File: config.mk
export PLATFORM = ihp-sg13g2
export DESIGN_NAME = inv_shiftrow_pipe
export DESIGN_NICKNAME = d
export VERILOG_FILES = /design/src/rtl/inv_shiftrow_pipe.sv
export SDC_FILE = /design/constraint.sdc
export NUM_CORES = 1
export LEC_CHECK = 0
export BUFFER_PORTS_ARGS = -buffer_cell sg13g2_buf_1
export CAP_MARGIN = 20
export CORE_MARGIN = 20
export CORE_UTILIZATION = 51
export CTS_CLUSTER_SIZE = 4
export DETAILED_ROUTE_END_ITERATION = 6
export GPL_TIMING_DRIVEN = 0
export MAX_ROUTING_LAYER = Metal4
export PLACE_DENSITY_LB_ADDON = 0.3
export RECOVER_POWER = 50
export SLEW_MARGIN = 15
export SYNTH_ARGS = -nofsm -noshare
export SYNTH_HDL_FRONTEND = slang
export SYNTH_SLANG_ARGS = --single-unit
File: constraint.sdc
create_clock -name clk -period 0.8 [get_ports clk]
set_input_delay 0.04 -clock clk [delete_from_list [all_inputs] [get_ports clk]]
set_output_delay 0.04 -clock clk [all_outputs]
set_load 0.01 [all_outputs]
File: src/rtl/inv_shiftrow_pipe.sv
// AES decryption InvShiftRows stage behind a registered 2-entry valid/ready buffer.
// Optional sticky round-trip checker enabled by INV_SHIFTROW_SELFCHECK_EN (adds port chk_err).
module inv_shiftrow_pipe #(
  parameter int NB = 4
) (
  input  logic             clk,
  input  logic             rst_n,
  input  logic             in_valid,
  output logic             in_ready,
  input  logic [32*NB-1:0] in_state,
  output logic             out_valid,
  input  logic             out_ready,
  output logic [32*NB-1:0] out_state,
  output logic [1:0]       occupancy
`ifdef INV_SHIFTROW_SELFCHECK_EN
  ,
  output logic             chk_err
`endif
);
  localparam int W  = 32*NB;
  localparam int RW = 8*NB;
  // Right-rotation amounts in bits per row; row0 for NB=4 is rotl 8 == rotr 24.
  localparam int ROT0 = (NB == 4) ? 24 : 32;
  localparam int ROT1 = (NB == 4) ? 16 : 24;
  localparam int ROT2 = 8;

  if (!(NB == 4 || NB == 8)) begin : g_bad_nb
    $error("inv_shiftrow_pipe: NB must be 4 or 8");
  end

  function automatic logic [RW-1:0] rotr(input logic [RW-1:0] x, input int n);
    return (x >> n) | (x << (RW - n));
  endfunction

  function automatic logic [RW-1:0] rotl(input logic [RW-1:0] x, input int n);
    return (x << n) | (x >> (RW - n));
  endfunction

  function automatic logic [W-1:0] inv_rows(input logic [W-1:0] s);
    return {s[4*RW-1:3*RW], rotr(s[3*RW-1:2*RW], ROT2),
            rotr(s[2*RW-1:RW], ROT1), rotr(s[RW-1:0], ROT0)};
  endfunction

  typedef enum logic [1:0] {EMPTY = 2'd0, ONE = 2'd1, FULL = 2'd2} occ_e;

  occ_e                  state_q, state_d;
  logic [1:0][W-1:0]     mem_q;
  logic                  wr_ptr_q, rd_ptr_q;
  logic [W-1:0]          xf_state;
  logic                  push, pop;

  assign xf_state = inv_rows(in_state);
  assign push     = in_valid & in_ready;
  assign pop      = out_valid & out_ready;

  always_comb begin
    state_d   = state_q;
    in_ready  = 1'b0;
    out_valid = 1'b0;
    unique case (state_q)
      EMPTY: begin
        in_ready = rst_n;
        if (push) state_d = ONE;
      end
      ONE: begin
        in_ready  = rst_n;
        out_valid = 1'b1;
        if (push && !pop)      state_d = FULL;
        else if (pop && !push) state_d = EMPTY;
      end
      FULL: begin
        out_valid = 1'b1;
        if (pop) state_d = ONE;
      end
      default: state_d = EMPTY;
    endcase
  end

  // Entries are written only on push, so don't-care input data never lands in storage.
  always_ff @(posedge clk) begin
    if (!rst_n) begin
      state_q  <= EMPTY;
      mem_q    <= '0;
      wr_ptr_q <= 1'b0;
      rd_ptr_q <= 1'b0;
    end else begin
      state_q <= state_d;
      if (push) begin
        mem_q[wr_ptr_q] <= xf_state;
        wr_ptr_q        <= ~wr_ptr_q;
      end
      if (pop) rd_ptr_q <= ~rd_ptr_q;
    end
  end

  assign out_state = mem_q[rd_ptr_q];
  assign occupancy = state_q;

`ifdef INV_SHIFTROW_SELFCHECK_EN
  function automatic logic [W-1:0] fwd_rows(input logic [W-1:0] s);
    return {s[4*RW-1:3*RW], rotl(s[3*RW-1:2*RW], ROT2),
            rotl(s[2*RW-1:RW], ROT1), rotl(s[RW-1:0], ROT0)};
  endfunction

  logic chk_err_q;

  always_ff @(posedge clk) begin
    if (!rst_n)                                        chk_err_q <= 1'b0;
    else if (push && (fwd_rows(xf_state) != in_state)) chk_err_q <= 1'b1;
  end

  assign chk_err = chk_err_q;
`endif
endmodule

File: ihp-sg13g2_excerpts/config.mk
# Excerpt of ihp-sg13g2/config.mk
# The design's config.mk overrides what is set with ?=.
export DONT_USE_CELLS += \
sg13g2_lgcp_1 \
sg13g2_sighold \
sg13g2_slgcp_1 \
sg13g2_dfrbp_2
export IO_PLACER_V ?= Metal2
export IO_PLACER_H ?= Metal3
export CORE_MARGIN ?= 17.5
export PLACE_DENSITY ?= 0.65
export MIN_ROUTING_LAYER    ?= Metal2
export MAX_ROUTING_LAYER    ?= Metal5
File: ihp-sg13g2_excerpts/tech.lef
# Excerpt of ihp-sg13g2/lef/sg13g2_tech.lef
LAYER Metal1
  TYPE ROUTING ;
  DIRECTION HORIZONTAL ;
  PITCH 0.42 ;
  WIDTH 0.16 ;
END Metal1
LAYER Metal2
  TYPE ROUTING ;
  DIRECTION VERTICAL ;
  PITCH 0.48 ;
  WIDTH 0.20 ;
END Metal2
LAYER Metal3
  TYPE ROUTING ;
  DIRECTION HORIZONTAL ;
  PITCH 0.42 ;
  WIDTH 0.20 ;
END Metal3
LAYER Metal4
  TYPE ROUTING ;
  DIRECTION VERTICAL ;
  PITCH 0.48 ;
  WIDTH 0.20 ;
END Metal4
LAYER Metal5
  TYPE ROUTING ;
  DIRECTION HORIZONTAL ;
  PITCH 0.42 ;
  WIDTH 0.20 ;
END Metal5
# Excerpt of ihp-sg13g2/lef/sg13g2_stdcell.lef
SITE CoreSite
  CLASS CORE ;
  SIZE 0.48 BY 3.78 ;
END CoreSite
File: ihp-sg13g2_excerpts/setRC.tcl
# Excerpt of ihp-sg13g2/setRC.tcl
# Resistance in kohm and capacitance in pF, per um of wire. Final timing uses extracted values instead.
set_layer_rc -layer Metal2 -resistance 2.53519E-03 -capacitance 1.69121E-04
set_layer_rc -layer Metal3 -resistance 1.54329E-03 -capacitance 1.82832E-04
set_layer_rc -layer Metal4 -resistance 6.31424E-04 -capacitance 1.66454E-04
set_layer_rc -layer Metal5 -resistance 6.84051E-04 -capacitance 8.57431E-05
set_wire_rc -signal -resistance 2.07259E-03 -capacitance 1.73072E-04
set_wire_rc -clock -resistance 2.48603E-03 -capacitance 1.44812E-04
File: ihp-sg13g2_excerpts/cells.lib
/* Parts of the Liberty data used for synthesis and timing (excerpt, values as in the source). It
   holds, for a selection of cell families, the type with the most total area after synthesis of the
   first run. It also covers part of the worst setup path after synthesis of the first run. Some of
   that path's arcs have their delay table, with only the index points near the path's slews and
   loads. Further tables are examples, with their first few index points only. Other cells,
   attributes and tables are omitted. */
/* ihp-sg13g2/lib/sg13g2_stdcell_typ_1p20V_25C.lib */
library (sg13g2_stdcell_typ_1p20V_25C) {
  delay_model : table_lookup;
  capacitive_load_unit (1,pf);
  leakage_power_unit : "1pW";
  time_unit : "1ns";
  voltage_unit : "1V";
  input_threshold_pct_fall : 50;
  input_threshold_pct_rise : 50;
  nom_temperature : 25;
  nom_voltage : 1.2;
  output_threshold_pct_fall : 50;
  output_threshold_pct_rise : 50;
  slew_lower_threshold_pct_fall : 20;
  slew_lower_threshold_pct_rise : 20;
  slew_upper_threshold_pct_fall : 80;
  slew_upper_threshold_pct_rise : 80;
  operating_conditions (sg13g2_stdcell_typ_1p20V_25C) {
    process : 1;
    temperature : 25;
    voltage : 1.2;
  }
  lu_table_template (TIMING_DELAY_7x7ds1) {
    variable_1 : input_net_transition;
    variable_2 : total_output_net_capacitance;
  }
  power_lut_template (passive_POWER_7x1ds1) {
    variable_1 : input_transition_time;
  }
  cell (sg13g2_a21oi_1) {
    area : 9.072;
    cell_leakage_power : 114.477;
    pin (Y) {
      direction : "output";
      function : "!((A1*A2)+B1)";
      timing () {
        related_pin : "A2";
        timing_sense : negative_unate;
        timing_type : combinational;
        cell_fall (TIMING_DELAY_7x7ds1) {
          index_1 ("0.0186, 0.0966, 0.174");
          index_2 ("0.001, 0.0234");
          values ( \
            "0.0437264, 0.138243", \
            "0.0725252, 0.175583", \
            "0.0914559, 0.207923" \
          );
        }
      }
    }
    pin (A1) {
      direction : "input";
      capacitance : 0.00301392;
    }
    pin (A2) {
      direction : "input";
      capacitance : 0.00304949;
    }
    pin (B1) {
      direction : "input";
      capacitance : 0.00287829;
    }
  }
  cell (sg13g2_buf_16) {
    area : 45.36;
    pin (X) {
      direction : "output";
      function : "A";
      timing () {
        related_pin : "A";
        timing_sense : positive_unate;
        timing_type : combinational;
        cell_fall (TIMING_DELAY_7x7ds1) {
          index_1 ("0.0186, 0.0966");
          index_2 ("0.001, 0.3744");
          values ( \
            "0.0631229, 0.12956", \
            "0.100157, 0.167888" \
          );
        }
      }
    }
    pin (A) {
      direction : "input";
      capacitance : 0.0170499;
    }
  }
  cell (sg13g2_dfrbpq_1) {
    area : 48.9888;
    cell_leakage_power : 510.516;
    pin (Q) {
      direction : "output";
      function : "IQ";
      timing () {
        related_pin : "CLK";
        timing_sense : non_unate;
        timing_type : rising_edge;
        cell_fall (TIMING_DELAY_7x7ds1) {
          index_1 ("0.0186, 0.0966, 0.174");
          index_2 ("0.001, 0.0234");
          values ( \
            "0.154285, 0.209118", \
            "0.191894, 0.246853", \
            "0.217177, 0.272107" \
          );
        }
      }
    }
    pin (CLK) {
      direction : "input";
      capacitance : 0.00276968;
      internal_power () {
        rise_power (passive_POWER_7x1ds1) {
          index_1 ("0.0186, 0.0966");
          values ( \
            "0.0110468, 0.0106605" \
          );
        }
      }
    }
    pin (D) {
      direction : "input";
      capacitance : 0.00141962;
    }
    pin (RESET_B) {
      direction : "input";
      capacitance : 0.00508666;
    }
    ff (IQ,IQN) {
      clear : "RESET_B'";
      clocked_on : "CLK";
      next_state : "D";
    }
  }
  cell (sg13g2_mux2_1) {
    area : 18.144;
    cell_leakage_power : 246.339;
    pin (X) {
      direction : "output";
      function : "(!S*A0)+(S*A1)";
    }
    pin (A0) {
      direction : "input";
      capacitance : 0.00278055;
    }
    pin (A1) {
      direction : "input";
      capacitance : 0.00288461;
    }
    pin (S) {
      direction : "input";
      capacitance : 0.00505031;
    }
  }
  cell (sg13g2_nand3_1) {
    area : 9.072;
    cell_leakage_power : 87.1848;
    pin (Y) {
      direction : "output";
      function : "!(A*B*C)";
    }
    pin (A) {
      direction : "input";
      capacitance : 0.00287977;
    }
    pin (B) {
      direction : "input";
      capacitance : 0.00300949;
    }
    pin (C) {
      direction : "input";
      capacitance : 0.00297917;
    }
  }
  cell (sg13g2_o21ai_1) {
    area : 9.072;
    pin (Y) {
      direction : "output";
      function : "!((A1+A2)*B1)";
      timing () {
        related_pin : "A2";
        timing_sense : negative_unate;
        timing_type : combinational;
        cell_rise (TIMING_DELAY_7x7ds1) {
          index_1 ("0.0186, 0.0966, 0.174");
          index_2 ("0.001, 0.0234, 0.039");
          values ( \
            "0.0584838, 0.216364, 0.323736", \
            "0.0878974, 0.251992, 0.359716", \
            "0.108542, 0.286795, 0.394957" \
          );
        }
      }
    }
    pin (A1) {
      direction : "input";
      capacitance : 0.00337155;
    }
    pin (A2) {
      direction : "input";
      capacitance : 0.0033406;
    }
    pin (B1) {
      direction : "input";
      capacitance : 0.00320963;
    }
  }
}
* After elaboration in Yosys (flattened, before gate mapping)
Index checks and enable logic that the tools add are counted.
Word-level totals: register bits after elaboration 260, input bits 132, output and inout bits 132, word-level logic and storage cells 41
Operators by class: magnitude comparators 3, eq/ne operators 5, muxes and demuxes 12, bitwise operators 7, reduce and logical (&&, ||, !) cells 9
Operators by type and width (number):
- 128-bit two-way mux | 3
- 256-bit bitwise mux | 1
- 128-bit demux with 1-bit select | 1
- 16-bit by 32-bit OR with 32-bit output | 1
- 24-bit by 32-bit OR with 32-bit output | 1
- 8-bit by 32-bit OR with 32-bit output | 1
- 2-bit two-way mux | 4
- 2-bit one-hot mux with 3 select lines | 1
- 1-bit by 2-bit < comparator with 1-bit output, second input constant | 2
- 2-bit inequality test, second input constant | 2
- 2-bit OR reduction | 2
- 1-bit logical AND | 3
- 3-bit inequality test, second input constant | 1
- 3-bit AND reduction | 1
- 1-bit AND | 2
- 2-bit by 1-bit equality test with 1-bit output, second input constant | 1
- 2-bit equality test, second input constant | 1
- 1-bit logical NOT | 2
- 2-bit logical NOT | 1
- 1-bit two-way mux | 2
- 1-bit NOT | 2
- 1-bit >= comparator, second input constant | 1

* Depth between registers and ports, before layout
Gate-level depths: netlist of the first run.
depth after elaboration 9, depth in mapped cells 7, depth with buffers taken out 3

* Worst setup path before layout of the first run
Ideal clock, no wire load.
path type register to register, start register state_q[1], in the netlist occupancy[1], end register mem_q[119] (netlist bit), library setup time 126 ps, data arrival time 773 ps, data required time 674 ps, path slack -99 ps, stages on the path, launching flop included 8, path buffers 4, period minus slack after synthesis 899 ps, cells stage by stage dfrbpq_1 > buf_8 > nand2b_1 > buf_4 > buf_16 > buf_16 > o21ai_1 > a21oi_1
Between the ends: cells in the longest elaborated chain, start to end 4, elaborated cells between the ends (all ways) 5, classes of those cells eq/ne: 1; mux: 1; bitwise: 1; reduce/logical: 2
Ends and longest elaborated chain:
- start, declared | RTL line 46 | occ_e state_q, state_d;
- start signal, assigned | RTL line 87 | state_q <= state_d;
- 2-bit by 1-bit equality test with 1-bit output or 2-bit logical NOT (tied branches) | RTL line 60 | unique case (state_q)
- 2-bit OR reduction (no source line) (*)
- 1-bit two-way mux (*) | RTL line 60
- 1-bit AND (*) | RTL line 53 | assign push = in_valid & in_ready;
- end signal, assigned by index | RTL line 89 | mem_q[wr_ptr_q] <= xf_state;
- end, declared | RTL line 47 | logic [1:0][W-1:0] mem_q;
Every way passes the cells marked *; elsewhere a longest branch is shown, timed or not. A chain may end at the register's enable or synchronous reset.

* Final worst setup path of the first run
start register state_q[1], in the netlist occupancy[1], end register mem_q[35] (netlist bit)
Same word-level chain as after synthesis.

* The excerpt's cells in the synthesized netlist of the first run
Cells by type:
- dfrbpq_1 | number 260, total area 12737.1 sq um
- a21oi_1 | number 258, total area 2340.6 sq um
- mux2_1 | number 129, total area 2340.6 sq um
- nand3_1 | number 256, total area 2322.4 sq um
- o21ai_1 | number 129, total area 1170.3 sq um
- buf_16 | number 14, total area 635.0 sq um
- other types (18) | number 280, total area 2877.6 sq um
- total | number 1326, total area 24423.6 sq um

* Cell delays on the worst setup path before layout of the first run
Ideal clock, no wire load.
Launch: path type register to register, clock arrival at the launching flip-flop 0.0000 ns
Arc by arc:
- dfrbpq_1 | pins CLK -> Q, edge in and out rise -> fall, input transition 0.0000 ns, fanout 2, output load 0.0184 pF, arc delay 0.1879 ns, arrival at the output 0.1879 ns
- buf_8 | pins A -> X, edge in and out fall -> fall, input transition 0.0644 ns, fanout 7, output load 0.0238 pF, arc delay 0.0930 ns, arrival at the output 0.2809 ns
- nand2b_1 | pins A_N -> Y, edge in and out fall -> fall, input transition 0.0260 ns, fanout 1, output load 0.0036 pF, arc delay 0.0766 ns, arrival at the output 0.3575 ns
- buf_4 | pins A -> X, edge in and out fall -> fall, input transition 0.0365 ns, fanout 3, output load 0.0287 pF, arc delay 0.0903 ns, arrival at the output 0.4478 ns
- buf_16 | pins A -> X, edge in and out fall -> fall, input transition 0.0371 ns, fanout 10, output load 0.1676 pF, arc delay 0.1017 ns, arrival at the output 0.5495 ns
- buf_16 | pins A -> X, edge in and out fall -> fall, input transition 0.0473 ns, fanout 10, output load 0.0315 pF, arc delay 0.0822 ns, arrival at the output 0.6317 ns
- o21ai_1 | pins A2 -> Y, edge in and out fall -> rise, input transition 0.0228 ns, fanout 1, output load 0.0031 pF, arc delay 0.0749 ns, arrival at the output 0.7066 ns
- a21oi_1 | pins A2 -> Y, edge in and out rise -> fall, input transition 0.0745 ns, fanout 1, output load 0.0014 pF, arc delay 0.0663 ns, arrival at the output 0.7729 ns
End of the path: data arrival time 0.7729 ns, data required time 0.6740 ns, path slack -0.0989 ns

==> reports/results.txt, run 1 <==
status -> finished, violations left
failing checks -> fanout limit, setup timing
Via density -> 7.11
synthesized instance count -> 1326
critical path startpoint category -> register
Synth Register Bits -> 260
Critical Path RT -> 1.06 ns
routed wire length per instance -> 44.1 µm
RePlAce Congestion -> 0.673
vias in the first global route -> 15000
sw frac -> 20.7%
leakage -> 0.878 µW
Min-Delay Path Class -> in -> reg
Min Hold Slack -> 0.0729 ns
Clock Tree Buf Depth -> 3
DRC -> 0
IO buf count -> 263
sequence of cells on the critical path -> buf_8 > nand2b_2 > buf_8 > buf_16 > buf_16 > buf_16 > buf_16 > buf_16 > o21ai_1 > a21oi_1
first-pass GRT wire length -> 125000 µm
DR WL Metal4 -> 14700 µm
routed vias -> 16600
Slew HR -> 88.1%
critical path peak fanout -> 8
Cell Area, Synth -> 24400 µm²
CP arrival -> 1.68 ns
wire length on Metal2 -> 48500 µm
share of post-route cells with drive strength above 1 -> 30.4%
crit path kind -> reg -> reg
antenna violations before repair -> 0
1st-pass router iterations -> 6
Int Power -> 40500 µW
total I/O pin count -> 264
DPL Wire Length -> 48900 µm
Yosys warning count -> 1
clock transition at the registers of the reported paths -> 0.02 ns
area taken by flip-flops and latches -> 12700 µm²
fmax -> 700 MHz
Syn-to-layout area delta -> 80.4%
most used cell, CP -> buf_16
die area -> 67000 µm²
Max Cap Violations -> 0
Avg Synthesized Cell Area -> 18.4 µm²
Worst Path Buf+Inv -> 7
Multi-input gate area -> 9960 µm²
Place WS -> -1.08 ns
dominant synthesized flop cell -> dfrbpq_1
RSZ-0062 raised after global routing -> true
antenna-violating nets left -> 0
most common cell in the synthesized netlist -> dfrbpq_1
site row count -> 57
fillers -> 758
CP max stage delay -> 0.22 ns
total congestion overflow -> 0
Logic pwr share -> 15.7%
Peak VDD IR -> 0.0216 V
antenna diode count -> 0
Psw -> 10600 µW
Worst-Margin Slew -> 0.298 ns
pin count of the biggest net entering global routing -> 17
TritonCTS Sinks -> 260
CP max stage cell -> o21ai_1
clk root buf -> buf_8
sequential cell fraction of total power -> 37.1%
final setup fails -> 390
CTS H-tree depth -> 4
dominant cells by area after synthesis -> dfrbpq_1 (52%), a21oi_1 (9.6%), mux2_1 (9.6%), nand3_1 (9.5%), o21ai_1 (4.8%)
fin crit period -> 1.43 ns
tap cells -> 0
Max Used Layer -> Metal4
clock share of power -> 47.2%
die width -> 259 µm
number of clock buffers inserted by TritonCTS -> 82
Total Routing Usage GR -> 22.8%
sequential area share after synthesis -> 52.2%
Final Power -> 51000 µW
Worst-Skew Late Latency -> 0.41 ns
share of the synthesized area in the top cell type -> 52.2%
Metal3 Wirelength -> 39600 µm
Core Region -> 47100 µm²
commonest cells in the netlist -> dfrbpq_1 (260), a21oi_1 (258), nand3_1 (256)
Setup WS post-layout -> -0.628 ns
CP Capture Type -> register
endpoints failing hold -> 0
max-slew violations -> 0
Final Cycle Share -> 179%
DRT iter0 DRCs -> 2299
library cells used by synthesis -> 24
area leader, netlist -> dfrbpq_1
die height -> 259 µm
CTS tree -> built
initial core utilization -> 51.9%
Power per Cell Area -> 1160 nW/µm²
pins over their fanout limit -> 1
CP delay by family, top -> buffers and inverters
# nets final -> 2448
final WL -> 103000 µm
clock skew -> 0.0140 ns
cell usage in the layout (no fill, tap or decap), drive strengths merged, types with 3 or more instances in the layout:
master	Yosys	layout
dfrbpq	260	260
nand2b	3	3
dlygate4sd3	0	131
nor2	3	3
tiehi	1	260
nand2	131	131
mux2	129	129
o21ai	129	129
a21oi	258	258
nand3	256	256
buf	146	762
cell families after synthesis:
| logic type | share of synthesized area, % |
|---|---|
| muxes | 9.58 |
| buffers and inverters | 9.87 |
| xor gates and xnor gates | 0.119 |
| DFF | 52.2 |
| and+or+nand+nor | 13.8 |
| AOI/OAI and AO/OA | 14.4 |
| other | 0.0297 |
per-stage QoR:
step	utilization (%)	std cells	setup TNS (ns)	instance area, µm²
floorplan	-	1585	-15.71	27000
global placement	61.4	1848	-73.60	28900
detailed placement	63.5	1988	-274.54	29900
CTS	89.2	2282	-143.90	42000
global route	93.6	2332	-188.04	44100
finish	93.6	2332	-168.87	44100
registers in the layout (all words and copies together) (netlist names):
signal	count
rd_ptr_q	1
mem_q	256
wr_ptr_q	1
occupancy	2
per-layer routing:
metal,vias up,GRT usage [%]
Metal1,6674,-
Metal2,8135,42.8
Metal3,1778,23.7
Metal4,0,1.53
Metal5,-,-
area by class of cell:
cell class / count / area share (%)
clock buffer: 100 / 9.98
tie: 260 / 4.28
timing repair buffer: 673 / 28.2
buffer: 120 / 5.97
multi-input combinational: 917 / 22.6
inverter: 2 / 0.0412
sequential: 260 / 28.9
path summary, 6_finish.rpt:
check                                    end    startpoint  cells after the start  slack [ns]
worst max-delay path               mem_q[35]  occupancy[1]                     10       -0.63
worst min-delay path            occupancy[0]      in_valid                      4        0.07
worst max register to register     mem_q[35]  occupancy[1]                     10       -0.63
worst min register to register    mem_q[137]    mem_q[137]                      2        0.29
worst min-delay path: stages:
cell      delay, ns
buf_1          0.12
nand2b_1       0.11
o21ai_1        0.06
a21o_1         0.11
repair_timing:
action	in CTS	in global routing
setup buffers	78	78
pin swaps	248	189
hold buffers	131	0
setup endpoints to repair	390	391
gates resized for setup	693	221
hold endpoints to repair	259	0
power by group through the flow:
stage	Sequential (µW)	Combinational, µW	Clock [µW]
3_5_place_dp	18900	4350	0
3_3_place_gp	18900	3950	0
2_1_floorplan	18800	2750	0
6_report	18900	8020	24100
5_1_grt	18900	8280	24500
4_1_cts	18800	6670	23400
No activity file was read; power rests on OpenSTA's default activity.
==> inputs of run 2 (changes only) <==
- CORE_UTILIZATION: 51 -> 52
- CTS_BUF_LIST: unset -> sg13g2_buf_8
==> run 2 against run 1 <==
  * The run still ends with fanout limit, setup timing unresolved
  * Critical path type is now reg -> out
  * Non-clock buffer count decreased by 23
  * Critical endpoint is now out_state[76]
  * Fmax increased by 12%
  * Cell count decreased by 0.99%
  * Die area decreased by 1.6%
  * Routed wire length decreased by 12%
  * Total power decreased by 21%
  * Sequential power about the same
  * Largest power group is now registers
  * Worst setup slack improved by 0.15 ns
  * Final area decreased by 6.0%
==> reports/results.txt, run 2 (synthesis gave the netlist of run 1 again) <==
status -> finished, violations left (unchanged)
failing checks -> fanout limit, setup timing (unchanged)
Peak VDD IR -> 0.0232 V (was 0.0216 V)
area taken by flip-flops and latches -> 12700 µm² (unchanged)
clk root buf -> buf_8 (unchanged)
routed wire length per instance -> 39.0 µm (was 44.1 µm)
crit path kind -> reg -> out (was reg -> reg)
Critical Path Source -> rd_ptr_q (was occupancy[1])
vias in the first global route -> 14700 (was 15000)
TritonCTS Sinks -> 260 (unchanged)
Critical Path RT -> 0.76 ns (was 1.06 ns)
Multi-input gate area -> 10000 µm² (was 9960 µm²)
total congestion overflow -> 0 (unchanged)
most common cell after layout, fill and taps aside -> tiehi (was buf_16)
Psw -> 8580 µW (was 10600 µW)
fillers -> 1061 (was 758)
Final Power -> 40300 µW (was 51000 µW)
Int Power -> 31700 µW (was 40500 µW)
Final Cycle Share -> 159% (was 179%)
pins over their fanout limit -> 1 (unchanged)
Place WS -> -1.08 ns (about the same)
1st-pass router iterations -> 5 (was 6)
CTS tree -> built (unchanged)
share of post-route cells with drive strength above 1 -> 29.9% (was 30.4%)
DRT iter0 DRCs -> 1477 (was 2299)
die height -> 257 µm (was 259 µm)
final WL -> 90100 µm (was 103000 µm)
Slew HR -> 86.6% (was 88.1%)
critical path startpoint category -> register (unchanged)
tap cells -> 0 (unchanged)
# nets final -> 2425 (was 2448)
Min-Delay Path Class -> in -> reg (unchanged)
antenna violations before repair -> 0 (unchanged)
routed vias -> 15500 (was 16600)
fmax -> 785 MHz (was 700 MHz)
first-pass GRT wire length -> 118000 µm (was 125000 µm)
Via density -> 6.71 (was 7.11)
R2R Path Start -> occupancy[1] (unchanged)
Total Routing Usage GR -> 21.6% (was 22.8%)
die width -> 257 µm (was 259 µm)
CP arrival -> 1.23 ns (was 1.68 ns)
initial core utilization -> 53.3% (was 51.9%)
fin crit period -> 1.27 ns (was 1.43 ns)
RSZ-0062 raised after global routing -> true (unchanged)
Syn-to-layout area delta -> 69.5% (was 80.4%)
DPL Wire Length -> 49700 µm (was 48900 µm)
number of clock buffers inserted by TritonCTS -> 82 (unchanged)
HP Start -> rst_n (was in_valid)
die area -> 65900 µm² (was 67000 µm²)
Core Region -> 45800 µm² (was 47100 µm²)
pin count of the biggest net entering global routing -> 17 (unchanged)
Power per Cell Area -> 974 nW/µm² (was 1160 nW/µm²)
Logic pwr share -> 19.1% (was 15.7%)
RePlAce Congestion -> 0.673 (about the same)
leakage -> 0.848 µW (was 0.878 µW)
most frequent cells in the layout -> tiehi (260), dfrbpq_1 (257), nand3_1 (256), buf_1 (216), a21oi_1 (178) (was buf_16 (265), tiehi (260), dfrbpq_1 (257), nand3_1 (256), buf_1 (213))
clock share of power -> 34.1% (was 47.2%)
total I/O pin count -> 264 (unchanged)
antenna diode count -> 0 (unchanged)
antenna-violating nets left -> 0 (unchanged)
Worst-Margin Slew -> 0.336 ns (was 0.298 ns)
sw frac -> 21.3% (was 20.7%)
Clock Tree Buf Depth -> 3 (unchanged)
site row count -> 56 (was 57)
most flop-heavy register -> mem_q (unchanged)
max reg flops -> 256 (unchanged)
clock transition at the registers of the reported paths -> 0.03 ns (was 0.02 ns)
Max Cap Violations -> 0 (unchanged)
DRC -> 0 (unchanged)
CP Capture Type -> primary output (was register)
critical path peak fanout -> 8 (unchanged)
endpoints failing hold -> 0 (unchanged)
Setup WS post-layout -> -0.473 ns (was -0.628 ns)
Core Util, Final -> 90.4% (was 93.6%)
CTS H-tree depth -> 4 (unchanged)
clock skew -> 0.0163 ns (was 0.0140 ns)
IO buf count -> 263 (unchanged)
sequential cell fraction of total power -> 46.8% (was 37.1%)
max-slew violations -> 0 (unchanged)
Worst-Skew Late Latency -> 0.34 ns (was 0.41 ns)
final setup fails -> 391 (was 390)
run 2: cell count changes in the layout (fill, tap and decap cells not counted), moves of 3 or more:
cell / before / now
buf_16: 265 / 157
buf_8: 76 / 171
buf_2: 195 / 169
buf_4: 13 / 23
nand2_1: 59 / 52
nand2_2: 72 / 79
a21oi_1: 183 / 178
a21oi_2: 75 / 80
buf_1: 213 / 216
inv_1: 0 / 3
run 2: power by group through the flow:
| stage | Sequential (µW) | Clock, µW | Combinational [µW] |
|---|---|---|---|
| after global routing | 18900 | 14200 | 8020 |
| final | 18900 | 13700 | 7720 |
| after detailed placement | 18900 | 0 | 4360 |
| after CTS | 18800 | 13300 | 6780 |
| after floorplan | 18800 | 0 | 2750 |
| after global placement | 18900 | 0 | 3930 |
run 2: final cells by class:
class,count,area share [%]
sequential,260,30.8
multi-input combinational,917,24.2
clock buffer,97,5.53
tie,260,4.56
timing repair buffer,645,27.5
inverter,2,0.0438
buffer,125,7.38
clock inverter,3,0.0394
run 2: worst max-delay path: stages, from the launching register on:
cell      delay [ns]
dfrbpq_2        0.20
buf_8           0.08
buf_1           0.10
buf_8           0.10
buf_16          0.08
mux2_1          0.20
buf_2           0.11
run 2: worst paths after layout:
path                        end  slack, ns  cells past startpoint
setup / recovery  out_state[76]      -0.47                      6
hold / removal       mem_q[110]       0.07                      4
setup reg to reg      mem_q[92]      -0.45                     10
hold reg to reg      mem_q[140]       0.29                      2
run 2: routing by layer:
layer / global-route usage [%] / up-vias / wire length (µm)
Metal5: - / - / 0
Metal4: 1.99 / 0 / 10800
Metal3: 22.3 / 1380 / 35600
Metal2: 40.5 / 7481 / 43700
Metal1: - / 6638 / -
run 2: metrics by stage:
| step | setup TNS, ns | instance area [µm²] | hold WS [ns] | cells |
|---|---|---|---|---|
| finish | -133.80 | 41400 | 0.0740 | 2309 |
| detailed placement | -268.88 | 29900 | 0.234 | 1988 |
| global placement | -69.06 | 28900 | 0.227 | 1848 |
| floorplan | -15.71 | 27000 | 0.0981 | 1585 |
| global route | -156.61 | 41400 | 0.0603 | 2309 |
| CTS | -120.16 | 40000 | 0.00253 | 2280 |
run 2: repair_timing:
action	in CTS	in global routing
setup buffers	76	53
hold buffers	130	1
gates resized for setup	699	211
hold endpoints to repair	258	1
endpoints found under the setup margin	389	392
pin swaps	280	198
